**config.mk**
```make
export PLATFORM = asap7
export DESIGN_NAME = axi_burst_scheduler
export DESIGN_NICKNAME = d
export VERILOG_FILES = /design/src/rtl/axi_sched_pkg.sv /design/src/rtl/axi_sched_rr_arb.sv /design/src/rtl/axi_burst_scheduler.sv
export SDC_FILE = /design/constraint.sdc
export NUM_CORES = 1
export LEC_CHECK = 0
export BUFFER_PORTS_ARGS = -buffer_cell BUFx2_ASAP7_75t_R
export CAP_MARGIN = 20
export CORE_UTILIZATION = 61
export CORNER = BC
export DETAILED_ROUTE_END_ITERATION = 8
export MAX_ROUTING_LAYER = M5
export PLACE_DENSITY = 0.91
export SLEW_MARGIN = 10
export SYNTH_ARGS = -nofsm -noshare
export SYNTH_HDL_FRONTEND = slang
export SYNTH_SLANG_ARGS = --single-unit
```
**constraint.sdc**
```tcl
# times in ps, capacitances in fF
create_clock -name ACLK -period 741 [get_ports ACLK]
set_input_delay 37.05 -clock ACLK [delete_from_list [all_inputs] [get_ports ACLK]]
set_output_delay 37.05 -clock ACLK [all_outputs]
set_load 1 [all_outputs]
```
**src/rtl/axi_sched_pkg.sv**
```systemverilog
// axi_sched_pkg
//   Shared types and helpers for the AXI burst scheduler.
//   - sched_state_t : scheduler FSM state encoding
//   - RESP_OKAY     : AXI BRESP value for a clean write
//   - burst_bytes() : bytes moved by one burst (beats * beat width / 8)
package axi_sched_pkg;

    typedef enum logic [2:0] {
        StIdle,
        StArb,
        StIssueRd,
        StIssueWr,
        StDrain,
        StDone
    } sched_state_t;

    localparam logic [1:0] RESP_OKAY = 2'b00;

    function automatic int unsigned burst_bytes(input int unsigned burst_len,
                                                input int unsigned axi_width);
        return (burst_len * axi_width) / 8;
    endfunction

endpackage

```
**src/rtl/axi_sched_rr_arb.sv**
```systemverilog
// axi_sched_rr_arb
//   Two-way arbiter between the read and write requesters of the burst scheduler.
//   Default build: round-robin, the side not granted last wins a contested grant.
//   With AXI_SCHED_RD_PRIORITY_EN defined: fixed priority, reads always win.
// Ports:
//   clk, rst_n      clock, synchronous active-low reset
//   clr             return the round-robin pointer to its reset value (layer start)
//   take            a grant raised this cycle is being consumed
//   req_rd, req_wr  requests (eligibility) from each side
//   gnt_rd, gnt_wr  one-hot (or zero) grant, combinational from the requests
module axi_sched_rr_arb (
    input  logic clk,
    input  logic rst_n,
    input  logic clr,
    input  logic take,
    input  logic req_rd,
    input  logic req_wr,
    output logic gnt_rd,
    output logic gnt_wr
);

`ifdef AXI_SCHED_RD_PRIORITY_EN

    always_comb begin
        gnt_rd = req_rd;
        gnt_wr = req_wr & ~req_rd;
    end

`else

    // 1: write was granted last, so read wins the next contest.
    logic last_wr_q;

    always_comb begin
        gnt_rd = req_rd & (~req_wr | last_wr_q);
        gnt_wr = req_wr & (~req_rd | ~last_wr_q);
    end

    always_ff @(posedge clk) begin
        if (!rst_n || clr) begin
            last_wr_q <= 1'b1;
        end else if (take && (gnt_rd || gnt_wr)) begin
            last_wr_q <= gnt_wr;
        end
    end

`endif

endmodule

```
**src/rtl/axi_burst_scheduler.sv**
```systemverilog
// axi_burst_scheduler
//   Sequences one convolution layer's AXI traffic: IFM read bursts into the input FIFO,
//   OFM write bursts out of the output FIFO, sharing one command path via a 2-way arbiter.
//   Also generates the CNN start pulse and the layer-done pulse. All outputs are registered.
//   Optional macro: AXI_SCHED_RD_PRIORITY_EN (reads win contested grants instead of RR).
// Ports:
//   ACLK, ARESETN                       clock, synchronous active-low reset
//   cfg_start, cfg_*_base, cfg_*_bursts layer configuration, sampled on cfg_start in idle
//   ifm_level, ofm_level                FIFO occupancies in beats
//   rd_cmd_*, wr_cmd_*                  command valid/ready handshake with address and length
//   rd_done, wr_done, wr_resp           burst completion pulses (BRESP qualified by wr_done)
//   busy, start_cnn, layer_done         layer status and one-cycle pulses
//   resp_err                            sticky flag for any non-OKAY write response
module axi_burst_scheduler #(
    parameter int unsigned ADDR_WIDTH = 32,
    parameter int unsigned AXI_WIDTH  = 256,
    parameter int unsigned LEN_WIDTH  = 8,
    parameter int unsigned BURST_LEN  = 256,
    parameter int unsigned FIFO_DEPTH = 1536,
    parameter int unsigned LVL_WIDTH  = 11,
    parameter int unsigned NB_WIDTH   = 16
) (
    input  logic                  ACLK,
    input  logic                  ARESETN,
    input  logic                  cfg_start,
    input  logic [ADDR_WIDTH-1:0] cfg_ifm_base,
    input  logic [ADDR_WIDTH-1:0] cfg_ofm_base,
    input  logic [NB_WIDTH-1:0]   cfg_ifm_bursts,
    input  logic [NB_WIDTH-1:0]   cfg_ofm_bursts,
    input  logic [LVL_WIDTH-1:0]  ifm_level,
    input  logic [LVL_WIDTH-1:0]  ofm_level,
    output logic                  rd_cmd_valid,
    input  logic                  rd_cmd_ready,
    output logic [ADDR_WIDTH-1:0] rd_cmd_addr,
    output logic [LEN_WIDTH-1:0]  rd_cmd_len,
    input  logic                  rd_done,
    output logic                  wr_cmd_valid,
    input  logic                  wr_cmd_ready,
    output logic [ADDR_WIDTH-1:0] wr_cmd_addr,
    output logic [LEN_WIDTH-1:0]  wr_cmd_len,
    input  logic                  wr_done,
    input  logic [1:0]            wr_resp,
    output logic                  busy,
    output logic                  start_cnn,
    output logic                  layer_done,
    output logic                  resp_err
);

    import axi_sched_pkg::*;

    localparam int unsigned         BurstBytes = burst_bytes(BURST_LEN, AXI_WIDTH);
    localparam logic [ADDR_WIDTH-1:0] AddrStep = ADDR_WIDTH'(BurstBytes);
    localparam logic [LVL_WIDTH-1:0]  RdLvlMax = LVL_WIDTH'(FIFO_DEPTH - BURST_LEN);
    localparam logic [LVL_WIDTH-1:0]  WrLvlMin = LVL_WIDTH'(BURST_LEN);
    localparam logic [LEN_WIDTH-1:0]  CmdLen   = LEN_WIDTH'(BURST_LEN - 1);
    localparam logic [NB_WIDTH-1:0]   NbOne    = NB_WIDTH'(1);
    localparam logic [NB_WIDTH-1:0]   NbTwo    = NB_WIDTH'(2);

    sched_state_t state_q, state_d;

    logic [NB_WIDTH-1:0]   ifm_bursts_q, ofm_bursts_q;
    logic [NB_WIDTH-1:0]   rd_issued_q, rd_compl_q, wr_issued_q, wr_compl_q;
    logic [NB_WIDTH-1:0]   rd_compl_d, cnn_target;
    logic [LVL_WIDTH-1:0]  ifm_level_q, ofm_level_q;
    // The address registers double as the running burst pointers.
    logic [ADDR_WIDTH-1:0] rd_addr_q, wr_addr_q;
    logic                  rd_valid_q, wr_valid_q, busy_q, start_cnn_q, layer_done_q;
    logic                  rd_valid_d, wr_valid_d, busy_d, layer_done_d;
    logic                  resp_err_q, cnn_started_q;

    logic layer_start, rd_hs, wr_hs, rd_compl_inc, wr_compl_inc;
    logic rd_elig, wr_elig, gnt_rd, gnt_wr, all_issued, all_compl, start_fire;

    assign layer_start = (state_q == StIdle) && cfg_start;
    assign rd_hs       = (state_q == StIssueRd) && rd_cmd_ready;
    assign wr_hs       = (state_q == StIssueWr) && wr_cmd_ready;

    // A done counts only against a burst that is outstanding or being issued right now.
    assign rd_compl_inc = rd_done && ((rd_issued_q != rd_compl_q) || rd_hs);
    assign wr_compl_inc = wr_done && ((wr_issued_q != wr_compl_q) || wr_hs);

    assign rd_elig = (rd_issued_q < ifm_bursts_q) && (rd_issued_q == rd_compl_q) &&
                     (ifm_level_q <= RdLvlMax);
    assign wr_elig = (wr_issued_q < ofm_bursts_q) && (wr_issued_q == wr_compl_q) &&
                     (ofm_level_q >= WrLvlMin);

    assign all_issued = (rd_issued_q == ifm_bursts_q) && (wr_issued_q == ofm_bursts_q);
    assign all_compl  = (rd_compl_q == ifm_bursts_q) && (wr_compl_q == ofm_bursts_q);

    axi_sched_rr_arb u_arb (
        .clk    (ACLK),
        .rst_n  (ARESETN),
        .clr    (layer_start),
        .take   (state_q == StArb),
        .req_rd (rd_elig),
        .req_wr (wr_elig),
        .gnt_rd (gnt_rd),
        .gnt_wr (gnt_wr)
    );

    // State register
    always_ff @(posedge ACLK) begin
        if (!ARESETN) begin
            state_q <= StIdle;
        end else begin
            state_q <= state_d;
        end
    end

    // Next-state logic
    always_comb begin
        state_d = state_q;
        unique case (state_q)
            StIdle:    if (cfg_start) state_d = StArb;
            StArb: begin
                if (gnt_rd) begin
                    state_d = StIssueRd;
                end else if (gnt_wr) begin
                    state_d = StIssueWr;
                end else if (all_issued) begin
                    state_d = StDrain;
                end
            end
            StIssueRd: if (rd_cmd_ready) state_d = StArb;
            StIssueWr: if (wr_cmd_ready) state_d = StArb;
            StDrain:   if (all_compl) state_d = StDone;
            StDone:    state_d = StIdle;
            default:   state_d = StIdle;
        endcase
    end

    // Output logic: next values of the registered outputs
    always_comb begin
        rd_valid_d   = (state_d == StIssueRd);
        wr_valid_d   = (state_d == StIssueWr);
        busy_d       = (state_d != StIdle);
        layer_done_d = (state_d == StDone);
        rd_compl_d   = rd_compl_q + (rd_compl_inc ? NbOne : '0);
        cnn_target   = (ifm_bursts_q >= NbTwo) ? NbTwo : ifm_bursts_q;
        start_fire   = (state_q != StIdle) && !cnn_started_q && (ifm_bursts_q != '0) &&
                       (rd_compl_d == cnn_target);
    end

    // Datapath and output registers
    always_ff @(posedge ACLK) begin
        if (!ARESETN) begin
            ifm_bursts_q  <= '0;
            ofm_bursts_q  <= '0;
            rd_issued_q   <= '0;
            rd_compl_q    <= '0;
            wr_issued_q   <= '0;
            wr_compl_q    <= '0;
            ifm_level_q   <= '0;
            ofm_level_q   <= '0;
            rd_addr_q     <= '0;
            wr_addr_q     <= '0;
            rd_valid_q    <= 1'b0;
            wr_valid_q    <= 1'b0;
            busy_q        <= 1'b0;
            start_cnn_q   <= 1'b0;
            layer_done_q  <= 1'b0;
            resp_err_q    <= 1'b0;
            cnn_started_q <= 1'b0;
        end else begin
            ifm_level_q  <= ifm_level;
            ofm_level_q  <= ofm_level;
            rd_valid_q   <= rd_valid_d;
            wr_valid_q   <= wr_valid_d;
            busy_q       <= busy_d;
            layer_done_q <= layer_done_d;
            start_cnn_q  <= start_fire;
            if (layer_start) begin
                ifm_bursts_q  <= cfg_ifm_bursts;
                ofm_bursts_q  <= cfg_ofm_bursts;
                rd_issued_q   <= '0;
                rd_compl_q    <= '0;
                wr_issued_q   <= '0;
                wr_compl_q    <= '0;
                rd_addr_q     <= cfg_ifm_base;
                wr_addr_q     <= cfg_ofm_base;
                resp_err_q    <= 1'b0;
                cnn_started_q <= 1'b0;
            end else begin
                if (rd_hs) begin
                    rd_issued_q <= rd_issued_q + NbOne;
                    rd_addr_q   <= rd_addr_q + AddrStep;
                end
                if (wr_hs) begin
                    wr_issued_q <= wr_issued_q + NbOne;
                    wr_addr_q   <= wr_addr_q + AddrStep;
                end
                rd_compl_q <= rd_compl_d;
                if (wr_compl_inc) begin
                    wr_compl_q <= wr_compl_q + NbOne;
                    if (wr_resp != RESP_OKAY) resp_err_q <= 1'b1;
                end
                if (start_fire) cnn_started_q <= 1'b1;
            end
        end
    end

    assign rd_cmd_valid = rd_valid_q;
    assign wr_cmd_valid = wr_valid_q;
    assign rd_cmd_addr  = rd_addr_q;
    assign wr_cmd_addr  = wr_addr_q;
    assign rd_cmd_len   = CmdLen;
    assign wr_cmd_len   = CmdLen;
    assign busy         = busy_q;
    assign start_cnn    = start_cnn_q;
    assign layer_done   = layer_done_q;
    assign resp_err     = resp_err_q;

endmodule

```
After elaboration in Yosys (flattened, before gate mapping)
Cells that the tools add are included.
{ "totals": {"regBits": 193, "latch_bits": 0, "mem_bits_rw": 0, "mem_bits_ro": 0, "in_bits": 127, "out_inout_bits": 86, "elab_cells": 98, "memories": 0} }
{ "op_classes": {"add_sub_neg": 6, "n_mul": 0, "div_mod_pow": 0, "order_cmp": 5, "eq_ne": 16, "shifts": 0, "mux": 14, "bitwise": 8, "n_reduce_logical": 30} }
{ "ops": {"columns": ["cell", "count"], "rows": [
  ["$mux W32", 4],
  ["$eq A16 B16 Y1", 7],
  ["$add A32 B14 Y32 const B", 2],
  ["$add A16 B1 Y16 const B", 3],
  ["$lt A16 B16 Y1", 2],
  ["$ne A16 B16 Y1", 2],
  ["$mux W3", 7],
  ["$add A16 B1 Y16", 1],
  ["$ge A16 B2 Y1 const B", 1],
  ["$mux W16", 1],
  ["$reduce_bool A16 Y1", 1],
  ["$logic_and A1 B1 Y1", 15],
  ["$pmux W3 S5", 1],
  ["$eq A3 B2 Y1 const B", 4],
  ["$ge A11 B9 Y1 const B", 1],
  ["$le A11 B11 Y1 const B", 1],
  ["$eq A3 B3 Y1 const B", 2],
  ["$reduce_bool A2 Y1", 3],
  ["$reduce_bool A3 Y1", 2],
  ["$logic_or A1 B1 Y1", 4],
  ["$not A1 Y1", 4],
  ["$eq A3 B1 Y1 const B", 1],
  ["$logic_not A3 Y1", 1],
  ["$and A1 B1 Y1", 2],
  ["5 further kinds", 7]
]} }

Logic depth before layout (Yosys ltp)
Gate-level depths: netlist of run 1.
{ "depth": {"word_depth": 10, "depth_mapped": 11, "depth_no_buf": 10} }

Hierarchy
A second synthesis of run 1 with hierarchy kept.
{ "unflattened": {"cells_unflattened": 1170, "area_unflattened_um2": 148.512} }
{ "by_module_without_submodules": {"columns": ["mod", "n_inst", "cells_each", "area_each_um2", "seq_area_each_um2"], "rows": [
  ["axi_burst_scheduler", 1, 1162, 147.608, 53.654],
  ["axi_sched_rr_arb", 1, 8, 0.904, 0.292]
]} }

Worst setup path after synthesis of run 1
No wires, ideal clock.
{ "synth_timing": {"path_type": "reg-to-reg", "from": "register state_q[2]", "to": "register rd_issued_q[15]", "setup_ps": 14.9, "t_arrival_ps": 316.1, "required_time_ps": 726.1, "path_slack_ps": 410.0, "path_stages_with_launch": 11, "path_buffers": 1, "synth_period_minus_slack_ps": 331.0, "cell_sequence": "DFFHQNx1 INVx1 OR3x1 BUFx3 OR4x1 OR4x1 OR4x1 OR3x1 OR4x1 XOR2x2 AND2x4"} }
{ "synth_via": {"elab_chain_cells": 3, "elab_cells_between_ends": 5, "cone_classes": "eq/ne (1); reduce/logical (4)"} }
{ "synth_rtl": {"columns": ["element", "line", "rtl"], "rows": [
  ["start, declared", "axi_burst_scheduler.sv:59", "sched_state_t state_q, state_d;"],
  ["start signal, assigned", "axi_burst_scheduler.sv:104", "state_q <= StIdle;"],
  ["start signal, assigned", "axi_burst_scheduler.sv:106", "state_q <= state_d;"],
  ["$logic_not A3 Y1", "axi_burst_scheduler.sv:74", "assign layer_start = (state_q == StIdle) && cfg_start;"],
  ["$logic_and A1 B1 Y1", "axi_burst_scheduler.sv:74", null],
  ["$reduce_or A2 Y1 (no source line)", null, null],
  ["end signal, assigned", "axi_burst_scheduler.sv:185", "rd_issued_q <= rd_issued_q + NbOne;"],
  ["end, declared", "axi_burst_scheduler.sv:62", "logic [NB_WIDTH-1:0] rd_issued_q, rd_compl_q, wr_issued_q, wr_compl_q;"]
]} }
Several ways; a longest one is shown, not always the timed one.
A chain may end at the register's enable or synchronous reset.

Worst setup path in the final report of run 1
{ "layout_timing": {"from": "register state_q[1]", "to": "register cnn_started_q"} }
{ "layout_via": {"elab_chain_cells": 8, "elab_cells_between_ends": 14, "cone_classes": "add/sub (1); eq/ne (2); mux (1); reduce/logical (10)"} }
{ "layout_rtl": {"columns": ["element", "line", "rtl"], "rows": [
  ["$eq A3 B2 Y1", "axi_burst_scheduler.sv:75", "assign rd_hs = (state_q == StIssueRd) && rd_cmd_ready;"],
  ["$logic_and A1 B1 Y1", "axi_burst_scheduler.sv:75", null],
  ["$logic_or A1 B1 Y1", "axi_burst_scheduler.sv:79", "assign rd_compl_inc = rd_done && ((rd_issued_q != rd_compl_q) || rd_hs);"],
  ["$logic_and A1 B1 Y1", "axi_burst_scheduler.sv:79", null],
  ["$mux W1", "axi_burst_scheduler.sv:138", "rd_compl_d = rd_compl_q + (rd_compl_inc ? NbOne : '0);"],
  ["$add A16 B1 Y16", "axi_burst_scheduler.sv:138", null],
  ["$eq A16 B16 Y1", "axi_burst_scheduler.sv:141", "(rd_compl_d == cnn_target);"],
  ["$logic_and A1 B1 Y1", "axi_burst_scheduler.sv:140", "start_fire = (state_q != StIdle) && !cnn_started_q && (ifm_bursts_q != '0) &&"],
  ["end signal, assigned", "axi_burst_scheduler.sv:163", "cnn_started_q <= 1'b0;"],
  ["end signal, assigned", "axi_burst_scheduler.sv:182", "cnn_started_q <= 1'b0;"],
  ["end signal, assigned", "axi_burst_scheduler.sv:197", "if (start_fire) cnn_started_q <= 1'b1;"],
  ["end, declared", "axi_burst_scheduler.sv:69", "logic resp_err_q, cnn_started_q;"]
]} }
Several ways; a longest one is shown, not always the timed one.

==> impl_metrics.env, run 1 <==
export IMPL_coreArea_sq_um=239
export IMPL_worstPathMaxFanout=27
export IMPL_seq_power_share=0.419
export IMPL_cts_clk_slew_worst_paths_ps=26
export IMPL_yosys_warnings=1
export IMPL_area_growth_pct=19.3
export IMPL_syn_instance_count=1175
export IMPL_synthAdderAreaFrac=0.00706
export IMPL_reg2reg_slack_ps=341
export IMPL_slowest_delay_ps=79
export IMPL_setup_tns_ps=0
export IMPL_period_share=0.540
export IMPL_cp_depth=8
export IMPL_max_freq_mhz=2500
export IMPL_place_congestion=0.645
export IMPL_relSlewSlack=0.258
export IMPL_drt_antenna_violating_nets=0
export IMPL_drc_errors=0
export IMPL_clockPowerShare=0.361
export IMPL_violations="negative hold slack"
export IMPL_path_cells="INVx1, AND4x1, NOR3x1, OR4x1, OR5x1, AOI22x1, AND5x1, OA21x2"
export IMPL_drt_iter0_drc=457
export IMPL_synthXorXnorAreaFrac=0.108
export IMPL_comb_power_share=0.221
export IMPL_crit_family="simple AND/OR/NAND/NOR gates"
export IMPL_holdWs_ps=-0.189
export IMPL_synth_comb_area_leader="simple AND/OR/NAND/NOR gates"
export IMPL_hold_viol=1
export IMPL_peakVddDrop_mv=3.19
export IMPL_finalCriticalPeriod_ps=400
export IMPL_grt_pass1_wl_um=5810
export IMPL_p_leak_nw=114
export IMPL_clock_skew_ps=10.9
export IMPL_cts_sinks=185
export IMPL_grt_overflow=0
export IMPL_worst_pin_slew_ps=237
export IMPL_synth_seq_area_share=0.363
export IMPL_cts_setup_buffers=0
export IMPL_nNetsFinal=1560
export IMPL_track_usage=0.193
export IMPL_cp_start_kind="flop"
export IMPL_finalPower_mw=1.04
export IMPL_num_fill_cells=856
export IMPL_dr_total_vias=12500
export IMPL_switching_share=0.329
export IMPL_rsz0062_at_grt="no"
export IMPL_via_per_inst=8.01
export IMPL_start_util=0.621
export IMPL_die_h_um=17.6
export IMPL_worstPathArrival_ps=457
export IMPL_synth_compound_area_share=0.203
export IMPL_antenna_cells=0
export IMPL_wl_um=3940
export IMPL_pwr_density_cell_nw_per_um2=5880
export IMPL_syn_area_sq_um=149
export IMPL_drt_pass1_iter_count=4
export IMPL_dp_hpwl_um=2430
export IMPL_slowest_stage="AND4x1"
export IMPL_path_class="flop to flop"
export IMPL_reg2reg_depth=8
export IMPL_h_tree_depth=4
export IMPL_path_buf_inv=1
export IMPL_max_cap_violations=0
export IMPL_grt_max_degree=69
export IMPL_ys_seq_elements=185
export IMPL_syn_area_per_cell_sq_um=0.127
export IMPL_cts_tree="built"
export IMPL_drive_gt1_frac=0.482
export IMPL_finalMaxSlewViolations=0
export IMPL_numCtsBuffers=17
export IMPL_cp_end_kind="flop"
export IMPL_grt_pass1_vias=11300
export IMPL_wl_per_cell_um=2.53
export IMPL_die_area_sq_um=310
export IMPL_post_route_util=0.741
export IMPL_setup_violations_final=0
export IMPL_required_ps=798
export IMPL_power_switching_uw=343
export IMPL_root_buffer="BUFx4"
export IMPL_io_buffers=188
export IMPL_num_rows=57
export IMPL_timing_hold_worst_path_depth=4
export IMPL_status="finished with violations"
export IMPL_internal_power_uw=700
export IMPL_synth_cell_types=40
export IMPL_die_w_um=17.6
export IMPL_clk_path_buf_depth=2
export IMPL_yosys_area_share_simple=0.232
export IMPL_clk_latency_ps=71
export IMPL_ios=213
export IMPL_hold_path_class="input port to flop"
-- stage by stage --
stage / hold slack, ps / instances / cell area [sq um] / setup slack, ps
after floorplan: 39.2 / 1190 / 149 / 410
after global placement: 45.9 / 1402 / 160 / 356
after detailed placement: 45.7 / 1402 / 160 / 353
after CTS: 0.0194 / 1540 / 176 / 351
after global routing: -0.0320 / 1560 / 177 / 334
final: -0.189 / 1560 / 177 / 341
-- sequential cells by signal, indices dropped and copies added, names as in the netlist --
name / count
state_q: 3
rd_cmd_addr: 32
ofm_bursts_q: 16
wr_cmd_addr: 32
u_arb.last_wr_q: 1
cnn_started_q: 1
ofm_level_q: 3
layer_done: 1
resp_err: 1
wr_compl_q: 16
rd_issued_q: 16
rd_cmd_valid: 1
rd_compl_q: 16
busy: 1
wr_issued_q: 16
ifm_level_q: 11
wr_cmd_valid: 1
ifm_bursts_q: 16
start_cnn: 1
-- power groups by stage --
| stage | Sequential [mW] | Clock (mW) | Combinational [mW] |
|---|---|---|---|
| finish | 0.437 | 0.376 | 0.230 |
| global route | 0.437 | 0.384 | 0.236 |
| CTS | 0.435 | 0.371 | 0.220 |
| detailed placement | 0.448 | 0 | 0.206 |
| global placement | 0.448 | 0 | 0.205 |
| floorplan | 0.443 | 0 | 0.170 |
-- logic make-up after synthesis --
logic type / Yosys count
and+or+nand+nor: 378
AOI/OAI and AO/OA: 273
buffers and inverters: 230
DFF: 185
xor gates and xnor gates: 100
adders and majority gates: 8
other: 1
-- worst reg2reg max path, delay by kind of cell (launching register included) --
| family | cells | stage delay, ps |
|---|---|---|
| AOI/OAI and AO/OA | 2 | 33 |
| DFF | 1 | 55 |
| buffers and inverters | 1 | 25 |
| and+or+nand+nor | 5 | 275 |
-- area by class of cell --
type	instances	area, sq um	area share
Multi-Input combinational cell	759	81.9	0.462
Sequential cell	185	53.9	0.304
Timing Repair Buffer	317	23.2	0.131
Inverter	137	5.99	0.0338
Clock inverter	15	4.99	0.0281
Clock buffer	17	3.37	0.0190
Tap cell	114	3.32	0.0187
Tie cell	16	0.700	0.00395
-- per-layer routing --
layer,share of wire,vias to the layer above,global-route usage,routed length (um)
M1,-,4485,-,-
M2,0.31,6477,0.326,1220
M3,0.48,1309,0.299,1910
M4,0.15,217,0.0557,602
M5,0.053,0,0.0426,208
M6,0,0,-,0
M7,0,-,-,0
-- worst paths after layout --
| path | startpoint | endpoint |
|---|---|---|
| worst max register to register | state_q[1]$_SDFF_PN0_ | cnn_started_q$_SDFFE_PP0P_ |
| worst max-delay path | state_q[1]$_SDFF_PN0_ | cnn_started_q$_SDFFE_PP0P_ |
| worst min register to register | resp_err$_SDFFE_PP0P_ | resp_err$_SDFFE_PP0P_ |
| worst min-delay path | ifm_level[6] | ifm_level_q[6]$_SDFF_PN0_ |
-- what timing repair did --
| action | CTS | global route |
|---|---|---|
| hold buffers | 106 | 20 |
| resized for setup | 0 | 0 |
| endpoints found under the hold margin | 77 | 19 |
| endpoints found under the setup margin | 0 | 0 |
-- synth_stat cells --
cell type | count | share of area
BUFx3 | 1 | 0.00059
XOR2x2 | 42 | 0.045
OR5x1 | 13 | 0.010
OR4x1 | 22 | 0.015
OAI22x1 | 7 | 0.0069
XNOR2x1 | 1 | 0.0012
MAJx2 | 8 | 0.0071
DFFHQNx1 | 185 | 0.36
OA211x2 | 75 | 0.059
TIEHIx1 | 1 | 0.00029
AOI22x1 | 3 | 0.0029
NAND2x1 | 64 | 0.038
AO221x1 | 2 | 0.0020
AO32x1 | 19 | 0.015
BUFx2 | 91 | 0.045
NOR2x1 | 27 | 0.016
AO31x2 | 1 | 0.0016
OAI21x1 | 23 | 0.018
XNOR2x2 | 57 | 0.061
AND5x1 | 9 | 0.0071
AOI221x1 | 1 | 0.0014
AND4x1 | 17 | 0.012
AOI211x1 | 4 | 0.0047
NAND3x1 | 1 | 0.0011
AO33x2 | 2 | 0.0020
BUFx6f | 1 | 0.00098
OR3x1 | 40 | 0.024
AO211x2 | 1 | 0.0016
AOI21x1 | 3 | 0.0024
AO21x1 | 83 | 0.049
NOR3x1 | 1 | 0.0011
AND2x4 | 1 | 0.00098
OA31x2 | 2 | 0.0029
OR2x2 | 48 | 0.028
AO22x1 | 10 | 0.0088
INVx1 | 137 | 0.040
NAND2x2 | 1 | 0.00098
OA21x2 | 37 | 0.025
AND2x2 | 72 | 0.042
AND3x1 | 62 | 0.036
-- cells in the final DEF (no fill, tap or decap), types with 19 or more instances in the layout --
cell type / count
NAND2x1: 63
OAI21x1: 23
XOR2x2: 42
OA211x2: 75
AO32x1: 19
AND3x1: 62
DFFHQNx1: 185
OR4x1: 22
BUFx2: 314
OA21x2: 37
OR2x2: 48
OR3x1: 40
AND2x2: 72
AO21x1: 83
XNOR2x2: 57
INVx1: 137
NOR2x1: 27
No activity file was read; power rests on OpenSTA's default activity.
==> run 2, diff against run 1 <==
--- a/config.mk
+++ b/config.mk
@@ -7,11 +7,11 @@
 export LEC_CHECK = 0
 export BUFFER_PORTS_ARGS = -buffer_cell BUFx2_ASAP7_75t_R
 export CAP_MARGIN = 20
-export CORE_UTILIZATION = 61
+export CORE_UTILIZATION = 51
 export CORNER = BC
 export DETAILED_ROUTE_END_ITERATION = 8
 export MAX_ROUTING_LAYER = M5
-export PLACE_DENSITY = 0.91
+export PLACE_DENSITY = 0.82
 export SLEW_MARGIN = 10
 export SYNTH_ARGS = -nofsm -noshare
 export SYNTH_HDL_FRONTEND = slang
==> constraint.sdc (replaced) <==
# times in ps, capacitances in fF
create_clock -name ACLK -period 350 [get_ports ACLK]
set_input_delay 17.5 -clock ACLK [delete_from_list [all_inputs] [get_ports ACLK]]
set_output_delay 17.5 -clock ACLK [all_outputs]
set_load 1 [all_outputs]
==> run 2 against run 1 <==
Effect of this change: the flow now finishes without violations; die area is 17% higher; critical endpoint is now wr_issued_q[15]$_SDFFE_PP0P_; design area increased by 7.9%; via count grew 5.1%.
==> impl_metrics.env, run 2 (synthesized netlist as in run 1, its figures left out) <==
export IMPL_p_leak_nw=125
export IMPL_clk_latency_ps=69
export IMPL_placed_cell_area_sq_um=162
export IMPL_wl_per_cell_um=2.28
export IMPL_track_usage=0.173
export IMPL_crit_family="simple AND/OR/NAND/NOR gates"
export IMPL_worstPathMaxFanout=9
export IMPL_max_freq_mhz=3110
export IMPL_cp_start_kind="flop"
export IMPL_numCtsBuffers=17
export IMPL_worst_pin_slew_ps=145
export IMPL_holdWs_ps=3.62
export IMPL_final_cell_mix="500 x BUFx2, 185 x DFFHQNx1, 137 x INVx1"
export IMPL_setup_violations_final=0
export IMPL_path_buf_inv=0
export IMPL_drt_pass1_iter_count=4
export IMPL_peakVddDrop_mv=5.43
export IMPL_io_buffers=188
export IMPL_hold_path_class="input port to flop"
export IMPL_clock_skew_ps=10.9
export IMPL_drc_errors=0
export IMPL_status="finished, final reports clean"
export IMPL_required_ps=410
export IMPL_place_congestion=0.655
export IMPL_min_delay_start="cfg_ifm_bursts[14]"
export IMPL_post_route_util=0.672
export IMPL_drive_gt1_frac=0.547
export IMPL_num_rows=62
export IMPL_cp_end_kind="flop"
export IMPL_ios=213
export IMPL_cts_tree="built"
export IMPL_clk_path_buf_depth=2
export IMPL_dr_total_vias=13100
export IMPL_crit_path_frequent_cell="OR4x1"
export IMPL_root_buffer="BUFx4"
export IMPL_cts_setup_buffers=0
export IMPL_wl_um=4060
export IMPL_drt_antenna_violating_nets=0
export IMPL_final_cell_area_sq_um=191
export IMPL_antenna_cells=0
export IMPL_finalCriticalPeriod_ps=322
export IMPL_h_tree_depth=4
export IMPL_path_class="flop to flop"
export IMPL_drt_iter0_drc=329
export IMPL_timing_rr_start="state_q[1]$_SDFF_PN0_"
export IMPL_die_w_um=19.1
export IMPL_finalMaxSlewViolations=0
export IMPL_hold_viol=0
export IMPL_worstSetupStartpoint="state_q[1]$_SDFF_PN0_"
export IMPL_relSlewSlack=0.546
export IMPL_die_h_um=19.1
export IMPL_nNetsFinal=1769
export IMPL_pwr_density_cell_nw_per_um2=11500
export IMPL_worstPathArrival_ps=382
export IMPL_final_common_cell="BUFx2"
export IMPL_slowest_delay_ps=55
export IMPL_reg2reg_slack_ps=28
export IMPL_path_cells="OR4x1, OR3x1, OR5x1, OR4x1, OR4x1, OR3x1, XNOR2x1, AND2x2"
export IMPL_cts_hold_buf=292
export IMPL_dp_hpwl_um=2530
export IMPL_finalPower_mw=2.21
export IMPL_grt_max_degree=96
export IMPL_grt_pass1_wl_um=6150
export IMPL_rsz0062_at_grt="no"
export IMPL_grt_overflow=0
export IMPL_via_per_inst=7.39
export IMPL_period_share=0.920
export IMPL_coreArea_sq_um=285
export IMPL_cts_sinks=185
export IMPL_max_cap_violations=0
export IMPL_start_util=0.522
export IMPL_slowest_stage="DFFHQNx1"
export IMPL_area_growth_pct=28.7
export IMPL_cts_resized=0
export IMPL_grt_pass1_vias=12100
export IMPL_setup_tns_ps=0
export IMPL_cts_clk_slew_worst_paths_ps=15
export IMPL_die_area_sq_um=364
## run 2: cell types whose count changed in the layout (fill, tap and decap cells not counted), moves of 3 or more
cell        change
BUFx3          +23
CKINVDCx11      -4
BUFx2         +186
INVx3           +3
## run 2: metrics by stage
stage | worst slack (ps) | instances
2_1_floorplan | 19.0 | 1190
3_3_place_gp | 38.1 | 1436
3_5_place_dp | 37.3 | 1436
4_1_cts | 37.2 | 1759
5_1_grt | 25.8 | 1778
6_report | 28.1 | 1778
## run 2: final cells by class
class,instances,area (sq um)
fillers,1156,93.4
multi-input cells,759,81.9
flip-flops and latches,185,53.9
repair buffers,526,38.8
inverters,137,5.99
clock buffers,23,4.78
well taps,124,3.62
clock inverters,8,1.60
tie cells,16,0.700
## run 2: power breakdown
group	internal (mW)	switching (mW)
sequential	0.872	0.0539
clock	0.401	0.328
combinational	0.316	0.238
## run 2: worst register-to-register path: cells and delay by family, from the launching register on
| kind | cells | stage delay (ps) |
|---|---|---|
| xor+xnor | 1 | 18 |
| flops | 1 | 55 |
| simple gates | 7 | 242 |
## run 2: layer usage
metal  GRT usage  up-vias  part of all wire  wire length [um]
M1             -     4902                 -                 -
M2         0.291     6909              0.34              1360
M3         0.275     1164              0.50              2030
M4        0.0402      156              0.13               520
M5        0.0359        0             0.037               150
M6             -        0                 0                 0
M7             -        -                 0                 0
## run 2: final timing paths
path	endpoint	depth (start not counted)
setup / recovery	wr_issued_q[15]$_SDFFE_PP0P_	8
hold / removal	ifm_bursts_q[14]$_SDFFE_PN0P_	4
setup reg to reg	wr_issued_q[15]$_SDFFE_PP0P_	8
hold reg to reg	cnn_started_q$_SDFFE_PP0P_	2
==> run 3, diff against run 2 <==
--- a/config.mk
+++ b/config.mk
@@ -5,14 +5,13 @@
 export SDC_FILE = /design/constraint.sdc
 export NUM_CORES = 1
 export LEC_CHECK = 0
-export BUFFER_PORTS_ARGS = -buffer_cell BUFx2_ASAP7_75t_R
+export BUFFER_PORTS_ARGS = -buffer_cell BUFx3_ASAP7_75t_R
 export CAP_MARGIN = 20
 export CORE_UTILIZATION = 51
 export CORNER = BC
 export DETAILED_ROUTE_END_ITERATION = 8
 export MAX_ROUTING_LAYER = M5
 export PLACE_DENSITY = 0.82
-export SLEW_MARGIN = 10
 export SYNTH_ARGS = -nofsm -noshare
 export SYNTH_HDL_FRONTEND = slang
 export SYNTH_SLANG_ARGS = --single-unit
==> run 3 against run 2 <==
Effect of this change: sequential share of layout area is 0.66 points lower; non-clock buffer count is 1 lower; sequential power hardly changed; core utilization is 1.6 points higher.
==> impl_metrics.env, run 3 (synthesized netlist as in run 1, its figures left out) <==
export IMPL_switching_share=0.308
export IMPL_worst_pin_slew_ps=158
export IMPL_root_buffer="BUFx4"
export IMPL_m2_usage=0.286
export IMPL_finalMaxSlewViolations=0
export IMPL_h_tree_depth=4
export IMPL_die_area_sq_um=364
export IMPL_hold_path_class="input port to flop"
export IMPL_clk_path_buf_depth=2
export IMPL_period_share=0.899
export IMPL_coreArea_sq_um=285
export IMPL_finalCriticalPeriod_ps=315
export IMPL_worstPathArrival_ps=373
export IMPL_drt_iter0_drc=307
export IMPL_fin_cells=1778
export IMPL_nNetsFinal=1768
export IMPL_pre_cts_ws_ps=34.5
export IMPL_peakVddDrop_mv=4.48
export IMPL_ios=213
export IMPL_cts_tree="built"
export IMPL_die_w_um=19.1
export IMPL_min_delay_start="wr_resp[0]"
export IMPL_via_per_inst=7.44
export IMPL_io_buffers=188
export IMPL_seq_power_share=0.407
export IMPL_track_usage=0.174
export IMPL_cts_setup_buffers=0
export IMPL_drt_antenna_violating_nets=0
export IMPL_grt_pass1_vias=12200
export IMPL_timing_hold_worst_path_depth=5
export IMPL_placedCellCount=1434
export IMPL_path_class="flop to flop"
export IMPL_numCtsBuffers=17
export IMPL_final_cell_mix="312 x BUFx2, 210 x BUFx3, 185 x DFFHQNx1"
export IMPL_cp_end_kind="flop"
export IMPL_rsz0062_at_grt="no"
export IMPL_grt_pass1_wl_um=6190
export IMPL_drc_errors=0
export IMPL_worstHoldEndpoint="resp_err$_SDFFE_PP0P_"
export IMPL_clockPowerShare=0.337
export IMPL_wl_um=4110
export IMPL_grt_overflow=0
export IMPL_required_ps=408
export IMPL_post_route_util=0.688
export IMPL_setup_tns_ps=0
export IMPL_holdWs_ps=2.27
export IMPL_pwr_density_cell_nw_per_um2=11600
export IMPL_max_freq_mhz=3180
export IMPL_globalRoute_busiestLayer="M2"
export IMPL_hold_viol=0
export IMPL_reg2reg_depth=8
export IMPL_internal_power_mw=1.57
export IMPL_die_h_um=19.1
export IMPL_reg2reg_slack_ps=35
export IMPL_max_cap_violations=0
export IMPL_final_common_cell="BUFx2"
export IMPL_wl_per_cell_um=2.31
export IMPL_num_rows=62
export IMPL_clk_latency_ps=68
export IMPL_cts_sinks=185
export IMPL_place_congestion=0.684
export IMPL_relSlewSlack=0.506
export IMPL_grt_max_degree=116
export IMPL_antenna_cells=0
export IMPL_p_leak_nw=129
export IMPL_timing_rr_start="rd_compl_q[1]$_SDFF_PP0_"
export IMPL_cp_start_kind="flop"
export IMPL_finalWorstSetupSlack_ps=35.3
export IMPL_drive_gt1_frac=0.547
export IMPL_cts_resized=0
export IMPL_area_growth_pct=31.8
export IMPL_clock_skew_ps=7.79
export IMPL_dp_hpwl_um=2530
export IMPL_comb_power_share=0.256
export IMPL_use_m4=0.0450
export IMPL_drt_pass1_iter_count=4
export IMPL_r2r_end="cnn_started_q$_SDFFE_PP0P_"
export IMPL_cts_clk_slew_worst_paths_ps=18
export IMPL_power_switching_uw=698
export IMPL_status="finished, final reports clean"
export IMPL_grt_m3_usage=0.283
export IMPL_setup_violations_final=0
export IMPL_worstPathMaxFanout=8
export IMPL_dr_total_vias=13200
export IMPL_start_util=0.522
==> run 3: cell count changes in the layout (fill, tap and decap cells not counted), moves of 2 or more <==
cell          previous run  this run
BUFx4f                   2         0
BUFx2                  500       312
BUFx6f                   1         3
CKINVDCx9p33             0         2
CKINVDCx8                1         4
CKINVDCx10               0         2
BUFx3                   26       210
INVx3                    3         0
==> run 3: power by group through the flow <==
stage / logic, mW / clock network, mW / registers, mW
after CTS: 0.560 / 0.759 / 0.922
after global placement: 0.465 / 0 / 0.947
after detailed placement: 0.469 / 0 / 0.948
after global routing: 0.598 / 0.785 / 0.925
after floorplan: 0.360 / 0 / 0.938
final: 0.581 / 0.764 / 0.923
==> run 3: worst max path at each step <==
stage                                             from                      endpoint  slack [ps]  cells past startpoint
after floorplan                  state_q[2]$_SDFF_PN0_  rd_issued_q[15]$_SDFFE_PP0P_          19                     10
final                         rd_compl_q[1]$_SDFF_PP0_    cnn_started_q$_SDFFE_PP0P_          35                      8
after global placement        rd_compl_q[1]$_SDFF_PP0_    cnn_started_q$_SDFFE_PP0P_          37                      8
after CTS                     rd_compl_q[8]$_SDFF_PP0_    cnn_started_q$_SDFFE_PP0P_          39                      9
after detailed placement      rd_compl_q[1]$_SDFF_PP0_    cnn_started_q$_SDFFE_PP0P_          34                      8
after global routing      rd_issued_q[12]$_SDFFE_PP0P_    cnn_started_q$_SDFFE_PP0P_          28                      9
==> run 3: cell type report <==
cell class,count,area (sq um)
multi-input combinational,759,81.9
timing repair buffer,525,41.6
clock inverter,14,4.39
tie,16,0.700
clock buffer,18,3.81
sequential,185,53.9
inverter,137,5.99
fill,1126,88.9
tap,124,3.62
==> run 3: repair_timing <==
item                       CTS  global route
setup endpoints to repair    0             0
hold buffers               294            18
hold endpoints to repair   116            18
==> run 3: critical path, stage by stage, from the launching register on <==
cell and delay (ps):
DFFHQNx1 56, OR3x1 41, OR4x1 34, OR5x1 41, OR4x1 31, OR5x1 39
AOI22x1 12, AND5x1 35, OA21x2 18
==> run 3: metal layers <==
layer  wire, um  share of wire
M7            0              0
M6            0              0
M5          153          0.037
M4          559           0.14
M3         2050           0.50
M2         1340           0.33
==> run 3: stage by stage <==
stage / cell area, sq um / total power [mW]
2_1_floorplan: 149 / 1.30
3_3_place_gp: 165 / 1.41
3_5_place_dp: 165 / 1.42
6_report: 196 / 2.27
5_1_grt: 196 / 2.31
4_1_cts: 195 / 2.24
